==> src/rtl/cu_pkg.sv <==
// Shared types and encodings for the parametrised multi-cycle control unit.
package cu_pkg;

  typedef enum logic [2:0] {FETCH, DECODE, EXEC, MEM, WB, HALT} state_t;

  localparam logic [2:0] OP_ADD   = 3'b000;
  localparam logic [2:0] OP_SUB   = 3'b001;
  localparam logic [2:0] OP_MUL   = 3'b010;
  localparam logic [2:0] OP_DIV   = 3'b011;
  localparam logic [2:0] OP_LOAD  = 3'b100;
  localparam logic [2:0] OP_STORE = 3'b101;
  localparam logic [2:0] OP_BEQ   = 3'b110;
  localparam logic [2:0] OP_HALT  = 3'b111;

  localparam logic [1:0] ALU_ADD = 2'b00;
  localparam logic [1:0] ALU_SUB = 2'b01;
  localparam logic [1:0] ALU_MUL = 2'b10;
  localparam logic [1:0] ALU_DIV = 2'b11;

  // R-type opcodes occupy the lower half of the opcode space.
  function automatic logic is_rtype(input logic [2:0] op);
    return ~op[2];
  endfunction

endpackage

==> src/rtl/cu_decode.sv <==
// Instruction field extractor: opcode, register indices and sign-extended offset.
module cu_decode #(
  parameter int DATA_W = 16,
  parameter int REG_AW = 2,
  parameter int ADDR_W = 16
) (
  input  logic [DATA_W-1:0] ir,
  output logic [2:0]        opcode,
  output logic [REG_AW-1:0] rd,
  output logic [REG_AW-1:0] rs1,
  output logic [REG_AW-1:0] rs2,
  output logic [ADDR_W-1:0] off
);

  localparam int OFF_W = DATA_W - 3 - 2*REG_AW;

  logic signed [OFF_W-1:0] off_raw;

  assign opcode  = ir[DATA_W-1 -: 3];
  assign rd      = ir[DATA_W-4 -: REG_AW];
  assign rs1     = ir[DATA_W-4-REG_AW -: REG_AW];
  // rs2 shares its bits with the top of the offset field.
  assign rs2     = ir[OFF_W-1 -: REG_AW];
  assign off_raw = ir[OFF_W-1:0];
  assign off     = ADDR_W'(off_raw);

endmodule

==> src/rtl/cu_multicycle_param.sv <==
// Multi-cycle FETCH/DECODE/EXEC/MEM/WB sequencer with handshaked memory and ALU.
module cu_multicycle_param
  import cu_pkg::*;
#(
  parameter int DATA_W = 16,
  parameter int REG_AW = 2,
  parameter int ADDR_W = 16
) (
  input  logic              Clock,
  input  logic              Reset,
  output logic [ADDR_W-1:0] Mem_Address,
  output logic              Mem_Read_Enable,
  output logic              Mem_Write_Enable,
  output logic [DATA_W-1:0] Mem_Write_Data,
  input  logic [DATA_W-1:0] Mem_Read_Data,
  input  logic              Mem_Ready,
  output logic              RF_Write_Enable,
  output logic [REG_AW-1:0] RF_Write_Address,
  output logic [DATA_W-1:0] RF_Write_Data,
  output logic [REG_AW-1:0] RF_Read_Address1,
  output logic [REG_AW-1:0] RF_Read_Address2,
  input  logic [DATA_W-1:0] RF_Read_Data1,
  input  logic [DATA_W-1:0] RF_Read_Data2,
  output logic [1:0]        ALUOP,
  output logic [DATA_W-1:0] ALU_A,
  output logic [DATA_W-1:0] ALU_B,
  output logic              ALU_Start,
  input  logic [DATA_W-1:0] ALU_Result,
  input  logic              ALU_Done,
  output logic              Halted,
  output logic [ADDR_W-1:0] PC_Out
);

  state_t            state, state_nx;
  logic [DATA_W-1:0] ir, base_q, opb_q, wb_q;
  logic [ADDR_W-1:0] pc, off_q, addr_q, pc_inc;
  logic [2:0]        opcode;
  logic [REG_AW-1:0] rd, rs1, rs2;
  logic [ADDR_W-1:0] off;
  logic              rtype;

  cu_decode #(.DATA_W(DATA_W), .REG_AW(REG_AW), .ADDR_W(ADDR_W)) u_decode (
    .ir(ir), .opcode(opcode), .rd(rd), .rs1(rs1), .rs2(rs2), .off(off)
  );

  assign rtype  = is_rtype(opcode);
  assign pc_inc = pc + ADDR_W'(1);
  assign PC_Out = pc;

  always_ff @(posedge Clock) begin
    if (Reset) begin
      state  <= FETCH;
      pc     <= '0;
      ir     <= '0;
      base_q <= '0;
      opb_q  <= '0;
      off_q  <= '0;
      addr_q <= '0;
      wb_q   <= '0;
    end else begin
      state <= state_nx;
      case (state)
        FETCH:  if (Mem_Ready) ir <= Mem_Read_Data;
        // opb_q holds R[rs2] for R-type, otherwise R[rd] (store data / BEQ compare).
        DECODE: begin
          base_q <= RF_Read_Data1;
          opb_q  <= RF_Read_Data2;
          off_q  <= off;
        end
        EXEC: begin
          if (rtype) begin
            if (ALU_Done) wb_q <= ALU_Result;
          end else if (opcode == OP_BEQ) begin
            pc <= (opb_q == base_q) ? pc_inc + off_q : pc_inc;
          end else begin
            addr_q <= ADDR_W'(base_q) + off_q;
          end
        end
        MEM: begin
          if (Mem_Ready) begin
            if (opcode == OP_LOAD) wb_q <= Mem_Read_Data;
            else                   pc   <= pc_inc;
          end
        end
        WB:      pc <= pc_inc;
        default: ;
      endcase
    end
  end

  always_comb begin
    state_nx         = state;
    Mem_Address      = '0;
    Mem_Read_Enable  = 1'b0;
    Mem_Write_Enable = 1'b0;
    Mem_Write_Data   = '0;
    RF_Write_Enable  = 1'b0;
    RF_Write_Address = '0;
    RF_Write_Data    = '0;
    RF_Read_Address1 = '0;
    RF_Read_Address2 = '0;
    ALUOP            = '0;
    ALU_A            = '0;
    ALU_B            = '0;
    ALU_Start        = 1'b0;
    Halted           = 1'b0;
    case (state)
      FETCH: begin
        Mem_Address     = pc;
        Mem_Read_Enable = 1'b1;
        if (Mem_Ready) state_nx = DECODE;
      end
      DECODE: begin
        RF_Read_Address1 = rs1;
        RF_Read_Address2 = rtype ? rs2 : rd;
        state_nx         = (opcode == OP_HALT) ? HALT : EXEC;
      end
      EXEC: begin
        if (rtype) begin
          ALU_Start = 1'b1;
          ALUOP     = opcode[1:0];
          ALU_A     = base_q;
          ALU_B     = opb_q;
          if (ALU_Done) state_nx = WB;
        end else if (opcode == OP_BEQ) begin
          state_nx = FETCH;
        end else begin
          state_nx = MEM;
        end
      end
      MEM: begin
        Mem_Address = addr_q;
        if (opcode == OP_LOAD) begin
          Mem_Read_Enable = 1'b1;
          if (Mem_Ready) state_nx = WB;
        end else begin
          Mem_Write_Enable = 1'b1;
          Mem_Write_Data   = opb_q;
          if (Mem_Ready) state_nx = FETCH;
        end
      end
      WB: begin
        RF_Write_Enable  = 1'b1;
        RF_Write_Address = rd;
        RF_Write_Data    = wb_q;
        state_nx         = FETCH;
      end
      HALT:    Halted = 1'b1;
      default: state_nx = FETCH;
    endcase
  end

endmodule
==> config.mk <==
export PLATFORM = asap7
export DESIGN_NAME = cu_multicycle_param
export DESIGN_NICKNAME = d
export VERILOG_FILES = /design/src/rtl/cu_pkg.sv /design/src/rtl/cu_decode.sv /design/src/rtl/cu_multicycle_param.sv
export SDC_FILE = /design/constraint.sdc
export NUM_CORES = 1
export LEC_CHECK = 0
export ABC_AREA = 1
export BUFFER_PORTS_ARGS = -buffer_cell BUFx2_ASAP7_75t_R
export CORE_MARGIN = 1.5
export CORE_UTILIZATION = 51
export CORNER = BC
export CTS_CLUSTER_SIZE = 40
export DETAILED_ROUTE_END_ITERATION = 16
export GPL_TIMING_DRIVEN = 0
export HOLD_SLACK_MARGIN = 2.0
export PLACE_DENSITY = 0.78
export SLEW_MARGIN = 20
export SYNTH_ARGS = -nofsm -noshare
export SYNTH_HDL_FRONTEND = slang
export SYNTH_SLANG_ARGS = --single-unit
==> constraint.sdc <==
# times in ps, capacitances in fF
create_clock -name Clock -period 416 [get_ports Clock]
set_clock_uncertainty 20 [all_clocks]
set_input_delay 0 -clock Clock [delete_from_list [all_inputs] [get_ports Clock]]
set_output_delay 0 -clock Clock [all_outputs]
set_load 2 [all_outputs]
==> impl_summary.txt, run 1 <==
----------------------------------------------------
[Place]
  Instance count after placement with tap cells included ... about 1200
  Post-DP HPWL ... roughly 2300 um
  Area post-placement ... 129 sq um
  IO Port Bufs ... 176
  Final weighted congestion in routability-driven placement ... approximately 0.60
  Setup slack at placement ... between 80 and 90 ps

[Layout]
  Layout Cells excl Fill ... 1596
  Final instance area ... roughly 160 sq um
  Net count reported at finish ... 1556
  Area growth, synth to finish ... 37.7%
  Fraction of layout cells with a size suffix above 1 ... 58.4%
  Inserted Diodes ... 0

[Worst setup path]
  Data required time at the worst endpoint ... 441 ps
  Worst-path maximum fanout ... 5
  Crit. path cell count ... 15
  WP data arrival ... 362 ps
  Crit. End Element ... register
  Crit path capture ... PC_Out[14]
  Worst path max stage delay ... approximately 55 ps
  CP bufs+invs ... 3
  Slowest cell on the critical path ... DFFHQNx1
  Depth of the worst register-to-register path ... 15
  Critical Path Start ... PC_Out[0]
  Most used cell, CP ... AOI21x1
  Type of the worst setup path ... reg2reg
  Minimum setup slack among reg-to-reg paths ... about 78 ps
  Reg2reg end ... PC_Out[14]
  Worst setup SP type ... register
  Worst path top cell family by delay ... adder cells
  R2R Path Start ... PC_Out[0]
  Cells along the critical path ... INVx1 -> NOR2x1 -> FAx1 -> FAx1 -> INVx1 -> FAx1 -> NAND2x1 -> AOI21x1 -> AOI21x1 -> OAI21x1 -> AOI21x1 -> OR2x2 -> NAND2x1 -> AOI21x1 -> BUFx2

[Routing]
  Final routed wire length divided by cell count ... 2.26 um
  Final wirelength ... 3610 um
  Antenna violation net count after detailed routing ... 0
  1st-iter DRT viols ... between 200 and 250
  DRC ... 0
  Total iterations of the first detailed-routing run ... 4
  Via-to-Cell Ratio ... slightly above 7
  Total via count after detailed routing ... between 10000 and 15000

[Global routing]
  Via count of the first global-routing pass ... approximately 10000
  Pin count of the biggest net entering global routing ... 20
  Most utilized layer in the global route result ... M2
  Total global-route track usage ... roughly an eighth
  Global routing usage on M4 ... a little over 4%
  Final global-route overflow total ... 0
  M2 demand-to-capacity share in global routing ... roughly a quarter
  M3 usage in global routing ... between 20% and 30%
  Global-route wire length before repair ... 4970 um

[Power and ir drop]
  Combinational share of power ... about three fifths
  Total power after layout ... 2.71 mW
  Reg power frac ... 29.5%
  Leak Pwr ... around 100 nW
  Switching part of the total power ... a little over two fifths
  Cell area power density ... roughly 17000 nW/um^2
  NetSw ... ~1.2 mW
  Clock network fraction of total power ... a little under a tenth
  Max IR drop VDD ... approximately 5.1 mV
  Internal ... about 1.6 mW

[Flow run]
  Max-capacitance violation count ... 0

[Logic synthesis]
  Yosys synthesis warning count ... 1
  Synthesis-stage register bit count ... 108
  Number of distinct library cells after synthesis ... 33
  Netlist area before placement ... about 110 sq um
  Most frequently used flop master after synthesis ... DFFHQNx1
  Mean post-synth cell area ... around 0.12 sq um
  Cells after Synth ... approximately 960
  Synthesized netlist net count ... ~1000
  Share of the yosys chip area belonging to registers ... 27.8%
  Async set or reset register ratio after synthesis ... 0%

[Clocking]
  Worst-skew pair later-pin latency ... ~53 ps
  CTS Root Cell ... BUFx4
  CTS clock-pin slew for the worst setup and hold paths ... about 24 ps
  Longest Clk Path Bufs ... 2
  Clock buffers created by TritonCTS ... 9
  Number of post-CTS setup repair buffers ... 0
  Number of H-tree levels ... 3
  Sinks on Clock Net ... 108
  CTS tree ... built

[Floorplanning]
  Core region area ... 217 sq um
  Placement row count ... 54
  I/O pin count ... 177
  Effective utilization at floorplan ... approximately 52%
  Die extent in x ... 17.9 um
  DIE AREA ... ~320 sq um
  Die height ... 17.9 um

[Timing]
  Final Worst Setup Slack ... about 78 ps
  Max Clock Freq ... around 3000 MHz
  Final worst path period need ... around 340 ps
  Final hold viol count ... 0
  Final Cycle Share ... around four fifths
  RSZ-0062 raised after global routing ... no
  Setup violators final ... 0
  Aggregate negative setup slack ... 0 ps
  Worst-margin pin slew ... 77.6 ps
  Max-slew violations ... 0
  Slew headroom ... between 70% and 80%

[Hold path]
  Hold crit path type ... in2reg

[Outcome]
  Result of the run ... complete, no violations

----------------------------------------------------
[final cells by class]
class,count,area [sq um]
well taps,108,3.15
flip-flops and latches,108,31.5
clock inverters,5,1.01
inverters,126,5.58
plain buffers,54,4.02
repair buffers,509,37.1
clock buffers,11,1.43
multi-input cells,675,72.1
fillers,911,60.7
[worst min path at each step]
stage	depth (start not counted)	slack [ps]	endpoint	from
2_1_floorplan	2	-15	PC_Out[13]	Reset
6_report	7	3	base_q[6]	RF_Read_Data1[6]
5_1_grt	7	2	base_q[6]	RF_Read_Data1[6]
3_5_place_dp	2	-3	base_q[9]	RF_Read_Data1[9]
4_1_cts	5	-25	opb_q[15]	RF_Read_Data2[15]
3_3_place_gp	2	-3	base_q[9]	RF_Read_Data1[9]
[placed cells by master, fill, tap and decap left out, types with 2 or more instances in the layout]
| cell | n |
|---|---|
| NAND3x1 | 8 |
| OA21x2 | 100 |
| NAND2x2 | 7 |
| BUFx2 | 562 |
| XNOR2x2 | 22 |
| OA211x2 | 47 |
| XOR2x1 | 2 |
| XOR2x2 | 29 |
| FAx1 | 5 |
| AO21x1 | 43 |
| NOR2x1 | 75 |
| AND5x1 | 2 |
| OAI21x1 | 32 |
| NOR2x2 | 8 |
| AND3x1 | 36 |
| AOI21x1 | 59 |
| DFFHQNx1 | 108 |
| AO32x1 | 16 |
| AOI221x1 | 3 |
| INVx2 | 5 |
| AND2x2 | 64 |
| OR2x2 | 5 |
| BUFx4 | 9 |
| NAND2x1 | 99 |
| INVx1 | 121 |
| NOR3x1 | 5 |
| MAJx2 | 2 |
| AO221x1 | 2 |
[sequential cells by signal (all words and copies together), names as in the netlist]
name,count
PC_Out,16
addr_q,16
base_q,16
ir,16
opb_q,16
wb_q,16
off_q,9
state,3
[cell families (layout without fill, tap and decap cells)]
logic type	after synthesis	count (layout)	synth area share [%]
DFF	108	108	27.8
xor gates and xnor gates	53	53	7.54
AOI/OAI and AO/OA	303	303	29.1
adders and majority gates	7	7	1.13
and+or+nand+nor	312	312	25.9
buffers and inverters	180	705	8.49
[timing repair]
action | CTS | global route
resized for setup | 0 | 0
hold buffers | 253 | 80
hold endpoints to repair | 107 | 37
[routing by layer]
layer / vias up / routed length (um)
M7: - / 0
M6: 0 / 0
M5: 0 / 145
M4: 168 / 477
M3: 976 / 1820
M2: 5891 / 1160
M1: 4194 / -
[through the flow]
stage               hold WS, ps  util [%]
floorplan                 -15.2         -
global placement          -2.93      59.6
global route               1.83      72.0
finish                     3.19      72.0
CTS                       -24.9      69.3
detailed placement        -2.83      59.6
[Yosys cell counts (7+ instances only)]
cell type / n / area (sq um)
DFFHQNx1: 108 / 31.5
OA21x2: 100 / 10.2
NOR2x2: 8 / 1.17
AO21x1: 43 / 3.76
NOR2x1: 75 / 6.56
NAND2x1: 99 / 8.66
OAI21x1: 32 / 3.73
AND2x2: 64 / 5.60
AND3x1: 36 / 3.15
XNOR2x2: 22 / 3.53
XOR2x2: 29 / 4.65
NAND3x1: 8 / 1.28
NAND2x2: 7 / 1.02
OA211x2: 47 / 5.48
BUFx2: 52 / 3.79
AOI21x1: 59 / 6.88
INVx1: 121 / 5.29
AO32x1: 16 / 1.87
[worst min-delay path: cells and delay by family]
kind	cells	cell delay, ps
compound gates	1	15
buf+inv	6	72
[power by group through the flow]
stage	registers (mW)	clock network (mW)	logic [mW]
after floorplan	0.789	0	1.26
after global placement	0.808	0	1.46
after detailed placement	0.811	0	1.47
after CTS	0.793	0.254	1.60
after global routing	0.808	0.264	1.71
final	0.801	0.255	1.66
Power figures use the tool's default switching activity.
==> run 2: changes to the inputs <==
--- a/config.mk
+++ b/config.mk
@@ -5,7 +5,7 @@
 export SDC_FILE = /design/constraint.sdc
 export NUM_CORES = 1
 export LEC_CHECK = 0
-export ABC_AREA = 1
+export ABC_AREA = 0
 export BUFFER_PORTS_ARGS = -buffer_cell BUFx2_ASAP7_75t_R
 export CORE_MARGIN = 1.5
 export CORE_UTILIZATION = 51
@@ -14,7 +14,7 @@
 export DETAILED_ROUTE_END_ITERATION = 16
 export GPL_TIMING_DRIVEN = 0
 export HOLD_SLACK_MARGIN = 2.0
-export PLACE_DENSITY = 0.78
+export PLACE_DENSITY = 0.81
 export SLEW_MARGIN = 20
 export SYNTH_ARGS = -nofsm -noshare
 export SYNTH_HDL_FRONTEND = slang
==> constraint.sdc (replaced) <==
# times in ps, capacitances in fF
create_clock -name Clock -period 310 [get_ports Clock]
set_clock_uncertainty 20 [all_clocks]
set_input_delay 0 -clock Clock [delete_from_list [all_inputs] [get_ports Clock]]
set_output_delay 0 -clock Clock [all_outputs]
set_load 2 [all_outputs]
==> impl_summary.txt, run 2 <==
----------------------------------------------------
[Logic synthesis]
  Commonest cells in the synthesized netlist ... DFFHQNx1 (108), OA211x2 (106), NAND2x1 (105)
  Cell with the most instances after synthesis ... DFFHQNx1
  Synthesis-stage register bit count ... between 100 and 150
  Ranking of synthesized cells by area ... DFFHQNx1 (28%), OA211x2 (11%), NAND2x1 (8.2%)
  Cells after Synth ... 909
  Mean post-synth cell area ... about 0.12 sq um
  Number of distinct library cells after synthesis ... 44
  Share of the synthesized area in the top cell type ... roughly 28%
  Biggest area consumer among synthesized cells ... DFFHQNx1
  Netlist area before placement ... between 100 and 150 sq um
  Most frequently used flop master after synthesis ... DFFHQNx1
  Share of the yosys chip area belonging to registers ... roughly 28%
  Synthesized netlist net count ... ~1000
  Yosys synthesis warning count ... 1
  Async set or reset register ratio after synthesis ... 0%

[Worst setup path]
  Depth of the worst register-to-register path ... 16
  Minimum setup slack among reg-to-reg paths ... -109 ps
  Critical Path Start ... PC_Out[1]
  Worst-path maximum fanout ... 6
  R2R Path Start ... PC_Out[1]
  Worst setup SP type ... register
  Crit. End Element ... register
  Type of the worst setup path ... reg2reg
  Reg2reg end ... PC_Out[14]
  Data required time at the worst endpoint ... between 300 and 400 ps
  WP data arrival ... between 400 and 500 ps

[Floorplanning]
  DIE AREA ... approximately 320 sq um
  Die extent in x ... about 18 um
  I/O pin count ... 177
  Die height ... about 18 um
  Placement row count ... between 50 and 60
  Core region area ... 216 sq um
  Effective utilization at floorplan ... a little over half

[Timing]
  Max Clock Freq ... about 2400 MHz
  RSZ-0062 raised after global routing ... yes
  Final hold viol count ... 0
  Worst-margin pin slew ... roughly 79 ps
  Final Cycle Share ... 135%
  Final worst path period need ... about 420 ps
  Setup violators final ... 12
  Slew headroom ... between 70% and 80%
  Aggregate negative setup slack ... -634 ps
  Final-layout worst hold slack ... 3.75 ps
  Final Worst Setup Slack ... -109 ps
  Max-slew violations ... 0

[Layout]
  Layout Cells excl Fill ... between 1500 and 2000
  Commonest non-fill, non-tap cell in the layout ... BUFx2
  Commonest cells after routing, fill and taps aside ... BUFx2 (569), OA211x2 (106), DFFHQNx1 (104), NAND2x1 (104), NOR2x1 (83)
  Core Util, Final ... between 70% and 80%
  Inserted Diodes ... 0
  Filler Cells Inserted ... a little under 800
  Total area of multi-input combinational cells ... just over 70 sq um
  Final instance area ... between 150 and 200 sq um
  Net count reported at finish ... roughly 1500
  Area growth, synth to finish ... 39.3%
  Fraction of layout cells with a size suffix above 1 ... 63.8%
  Footprint of the flip-flops and latches ... 31.6 sq um

[Flow run]
  Max-capacitance violation count ... 0

[Routing]
  Total via count after detailed routing ... 11900
  Final routed wire length divided by cell count ... 2.60 um
  Antenna violation net count after detailed routing ... 0
  DRC ... 0
  Final wirelength ... ~4000 um
  Via-to-Cell Ratio ... approximately 7.7
  1st-iter DRT viols ... 333
  Total iterations of the first detailed-routing run ... 4

[Clocking]
  Longest Clk Path Bufs ... 2
  CTS tree ... built
  CTS clock-pin slew for the worst setup and hold paths ... roughly 27 ps
  CTS Root Cell ... BUFx4
  Clock buffers created by TritonCTS ... 9
  Number of H-tree levels ... 3
  Worst-skew pair later-pin latency ... 54 ps
  Sinks on Clock Net ... between 100 and 150

[Hold path]
  Hold crit path type ... in2reg
  End point of the worst hold path ... PC_Out[9]
  WHS Path Cells ... 7
  Hold_sp ... Reset

[Place]
  Area post-placement ... around 130 sq um
  Final weighted congestion in routability-driven placement ... 0.595
  Post-DP HPWL ... roughly 2200 um
  Setup slack at placement ... -124 ps
  Instance count after placement with tap cells included ... ~1200
  IO Port Bufs ... around 180

[Power and ir drop]
  Leak Pwr ... ~110 nW
  Total power after layout ... roughly 3.7 mW
  Cell area power density ... roughly 24000 nW/um^2
  Max IR drop VDD ... approximately 8 mV

[Global routing]
  Final global-route overflow total ... 0
  Global-route wire length before repair ... around 5300 um
  Pin count of the biggest net entering global routing ... 20
  Via count of the first global-routing pass ... between 9000 and 10000
  Total global-route track usage ... ~13%

[Outcome]
  Result of the run ... finished with violations
  Violations in the final reports ... setup timing

----------------------------------------------------
-- run 2: changes by cell type in the layout (fill, tap and decap cells not counted), moves of 12 or more --
cell,before,now
INVx1,121,53
OA21x2,100,38
OA211x2,47,106
AOI21x1,59,4
OR3x1,0,32
BUFx3,1,29
XNOR2x2,22,49
AND2x2,64,38
OAI21x1,32,8
AND3x1,36,15
OAI22x1,0,16
XOR2x2,29,14
AO32x1,16,4
-- run 2: where the power goes --
part / internal [mW] / switching [mW] / total, mW / leakage [nW]
registers: 0.826 / 0.186 / 1.01 / 17.8
logic: 1.21 / 1.15 / 2.36 / 89.0
clock network: 0.0936 / 0.212 / 0.306 / 1.30
total: 2.13 / 1.55 / 3.68 / 108
-- run 2: what timing repair did --
item                                    4_1_cts  5_1_grt
gates resized for setup                      15        6
setup buffers                                21        6
endpoints found under the setup margin       12       16
pin swaps                                    17        9
endpoints found under the hold margin        90       35
hold buffers                                248       69
-- run 2: area by class of cell --
cell class | count | area share, %
Buffer | 90 | 4.68
Clock buffer | 10 | 0.634
Clock inverter | 6 | 0.568
Inverter | 55 | 1.56
Multi-Input combinational cell | 655 | 45.8
Sequential cell | 108 | 20.2
Tap cell | 108 | 2.01
Timing Repair Buffer | 519 | 24.6
-- run 2: cells by family after synthesis --
kind of cell	synth area share (%)
DFF	28.0
buffers and inverters	8.44
and+or+nand+nor	27.2
adders and majority gates	1.61
AOI/OAI and AO/OA	25.6
xor gates and xnor gates	9.15
-- run 2: how the worst max path moves through the flow --
stage / endpoint / slack (ps) / depth (start not counted)
2_1_floorplan: PC_Out[14] / -107 / 16
3_3_place_gp: PC_Out[14] / -123 / 16
3_5_place_dp: PC_Out[14] / -124 / 16
4_1_cts: PC_Out[14] / -107 / 17
5_1_grt: PC_Out[14] / -119 / 16
6_report: PC_Out[14] / -109 / 16
-- run 2: critical path: stages (launching register included) --
cell      delay (ps)
DFFHQNx2          50
XOR2x2            30
FAx1              19
FAx1              21
INVx1             15
FAx1              18
INVx1             20
OA211x2           33
OA31x2            18
OR4x1             28
OA21x2            18
AO221x1           24
BUFx6f            16
AO21x2            20
AND4x2            16
OR4x1             25
OA211x2           25
-- run 2: layer usage --
| layer | vias to the layer above | GRT usage, % | wire, um |
|---|---|---|---|
| M7 | - | 0 | 0 |
| M6 | 0 | 0 | 0 |
| M5 | 0 | 3.46 | 224 |
| M4 | 229 | 3.81 | 581 |
| M3 | 1305 | 27.8 | 2030 |
| M2 | 6175 | 26.4 | 1190 |
| M1 | 4180 | - | - |
==> run 3: changes to the inputs <==
--- a/config.mk
+++ b/config.mk
@@ -12,7 +12,6 @@
 export CORNER = BC
 export CTS_CLUSTER_SIZE = 40
 export DETAILED_ROUTE_END_ITERATION = 16
-export GPL_TIMING_DRIVEN = 0
 export HOLD_SLACK_MARGIN = 2.0
 export PLACE_DENSITY = 0.81
 export SLEW_MARGIN = 20
==> impl_summary.txt, run 3 (same netlist as run 2, synthesis figures left out) <==
----------------------------------------------------
[Clocking]
  Worst-skew pair later-pin latency ... approximately 53 ps
  Number of H-tree levels ... 3
  CTS Root Cell ... BUFx4
  Sinks on Clock Net ... between 100 and 150
  CTS clock-pin slew for the worst setup and hold paths ... roughly 28 ps
  CTS tree ... built
  Clock buffers created by TritonCTS ... 9
  Longest Clk Path Bufs ... 2

[Hold path]
  Hold crit path type ... in2reg
  WHS Path Cells ... 7
  Hold_sp ... RF_Read_Data2[11]

[Layout]
  Net count reported at finish ... 1520
  Commonest cells after routing, fill and taps aside ... BUFx2 (496), BUFx3 (108), OA211x2 (106)
  Inserted Diodes ... 0
  Final instance area ... approximately 160 sq um
  Area growth, synth to finish ... 41.2%
  Core Util, Final ... 73.6%
  Commonest non-fill, non-tap cell in the layout ... BUFx2
  Filler Cells Inserted ... 739
  Footprint of the flip-flops and latches ... between 30 and 40 sq um
  Total area of multi-input combinational cells ... a little over 70 sq um
  Fraction of layout cells with a size suffix above 1 ... between 60% and 70%

[Timing]
  Max Clock Freq ... 2440 MHz
  Max-slew violations ... 0
  Final Cycle Share ... 132%
  Slew headroom ... 56.6%
  Worst-margin pin slew ... about 140 ps
  Final hold viol count ... 0
  RSZ-0062 raised after global routing ... yes
  Final Worst Setup Slack ... -100 ps
  Setup violators final ... 21
  Final worst path period need ... between 400 and 500 ps

[Routing]
  Detail Route M4 WL ... ~590 um
  Via-to-Cell Ratio ... about 7.5
  Total iterations of the first detailed-routing run ... 4
  Detail Route M3 WL ... about 2000 um
  1st-iter DRT viols ... 380
  Detailed-routing wirelength on M2 ... 1150 um
  Total via count after detailed routing ... 11700
  DRC ... 0
  Final routed wire length divided by cell count ... 2.51 um
  Final wirelength ... between 3000 and 4000 um
  Antenna violation net count after detailed routing ... 0

[Place]
  IO Port Bufs ... 176
  Area post-placement ... 131 sq um
  Setup slack at placement ... -101 ps
  Final weighted congestion in routability-driven placement ... just under 0.6
  Post-DP HPWL ... 2070 um

[Worst setup path]
  Depth of the worst register-to-register path ... 18
  R2R Path Start ... PC_Out[0]
  WP data arrival ... ~430 ps
  Slowest cell on the critical path ... DFFHQNx1
  Minimum setup slack among reg-to-reg paths ... -100 ps
  Worst path top cell family by delay ... compound AO/OA/AOI/OAI gates
  Type of the worst setup path ... reg2reg
  Worst setup SP type ... register
  Most used cell, CP ... INVx1
  Crit. path cell count ... 18
  Data required time at the worst endpoint ... approximately 330 ps
  Worst-path maximum fanout ... 6
  Cells along the critical path ... BUFx3 -> INVx1 -> AO21x1 -> NAND2x1 -> FAx1 -> INVx1 -> FAx1 -> INVx1 -> OA211x2 -> OA31x2 -> OR4x1 -> OA21x2 -> AO221x1 -> BUFx3 -> NAND3x1 -> AO21x1 -> XNOR2x2 -> OA21x2
  CP bufs+invs ... 5
  Crit. End Element ... register
  Critical Path Start ... PC_Out[0]
  Worst path max stage delay ... 47 ps

[Floorplanning]
  Core region area ... 216 sq um
  Die height ... about 18 um
  Placement row count ... 54
  I/O pin count ... approximately 180
  DIE AREA ... 318 sq um
  Effective utilization at floorplan ... 52.1%
  Die extent in x ... 17.8 um

[Global routing]
  Via count of the first global-routing pass ... about 10000
  Global-route wire length before repair ... between 5000 and 6000 um
  Total global-route track usage ... 12.0%
  Pin count of the biggest net entering global routing ... between 80 and 90
  Final global-route overflow total ... 0

[Power and ir drop]
  Max IR drop VDD ... 8.21 mV
  Total power after layout ... 3.75 mW
  Leak Pwr ... ~110 nW
  Cell area power density ... 23600 nW/um^2

[Flow run]
  Max-capacitance violation count ... 0

[Outcome]
  Violations in the final reports ... setup timing
  Result of the run ... finished with violations

----------------------------------------------------
run 3: per-stage QoR:
stage          TNS, ps  cells  hold slack (ps)
5_1_grt           -765   1560             4.06
4_1_cts           -558   1474            -19.8
3_3_place_gp      -519   1203             2.44
6_report          -614   1560             5.45
3_5_place_dp      -546   1203             2.50
2_1_floorplan     -463    909            -9.52
run 3: worst register-to-register path: stages (launching register included):
cell	delay, ps
DFFHQNx1	47
BUFx3	20
INVx1	8
AO21x1	15
NAND2x1	11
FAx1	19
INVx1	17
FAx1	19
INVx1	19
OA211x2	32
OA31x2	18
OR4x1	27
OA21x2	18
AO221x1	29
BUFx3	20
NAND3x1	13
AO21x1	16
XNOR2x2	21
OA21x2	15
run 3: area by class of cell:
cell class | instances | share of cell area (%)
clock inverter | 6 | 0.570
multi-input combinational | 655 | 45.4
clock buffer | 10 | 0.652
inverter | 55 | 1.53
timing repair buffer | 618 | 30.0
tap | 108 | 1.98
sequential | 108 | 19.9
run 3: report_power, final:
part           internal [mW]  switching [mW]  leakage, nW  total (mW)
Clock                 0.0977           0.216         1.34       0.314
Combinational           1.28            1.11         93.2        2.39
Sequential             0.825           0.222         17.7        1.05
Total                   2.20            1.55          112        3.75
run 3: worst paths after layout:
check | end
min | opb_q[11]
min reg2reg | addr_q[8]
max reg2reg | PC_Out[10]
max | PC_Out[10]
run 3: routing by layer:
metal,vias up,GRT usage (%),part of all wire [%]
M1,4195,-,-
M2,6045,24.6,29
M3,1238,25.8,51
M4,196,4.45,15
M5,2,3.43,4.4
M6,0,0,0
M7,-,0.141,0
run 3: timing repair:
action,CTS,global route
pin swaps,17,22
hold buffers,247,73
setup endpoints to repair,19,31
hold endpoints to repair,86,37
setup buffers,8,14
gates resized for setup,12,8
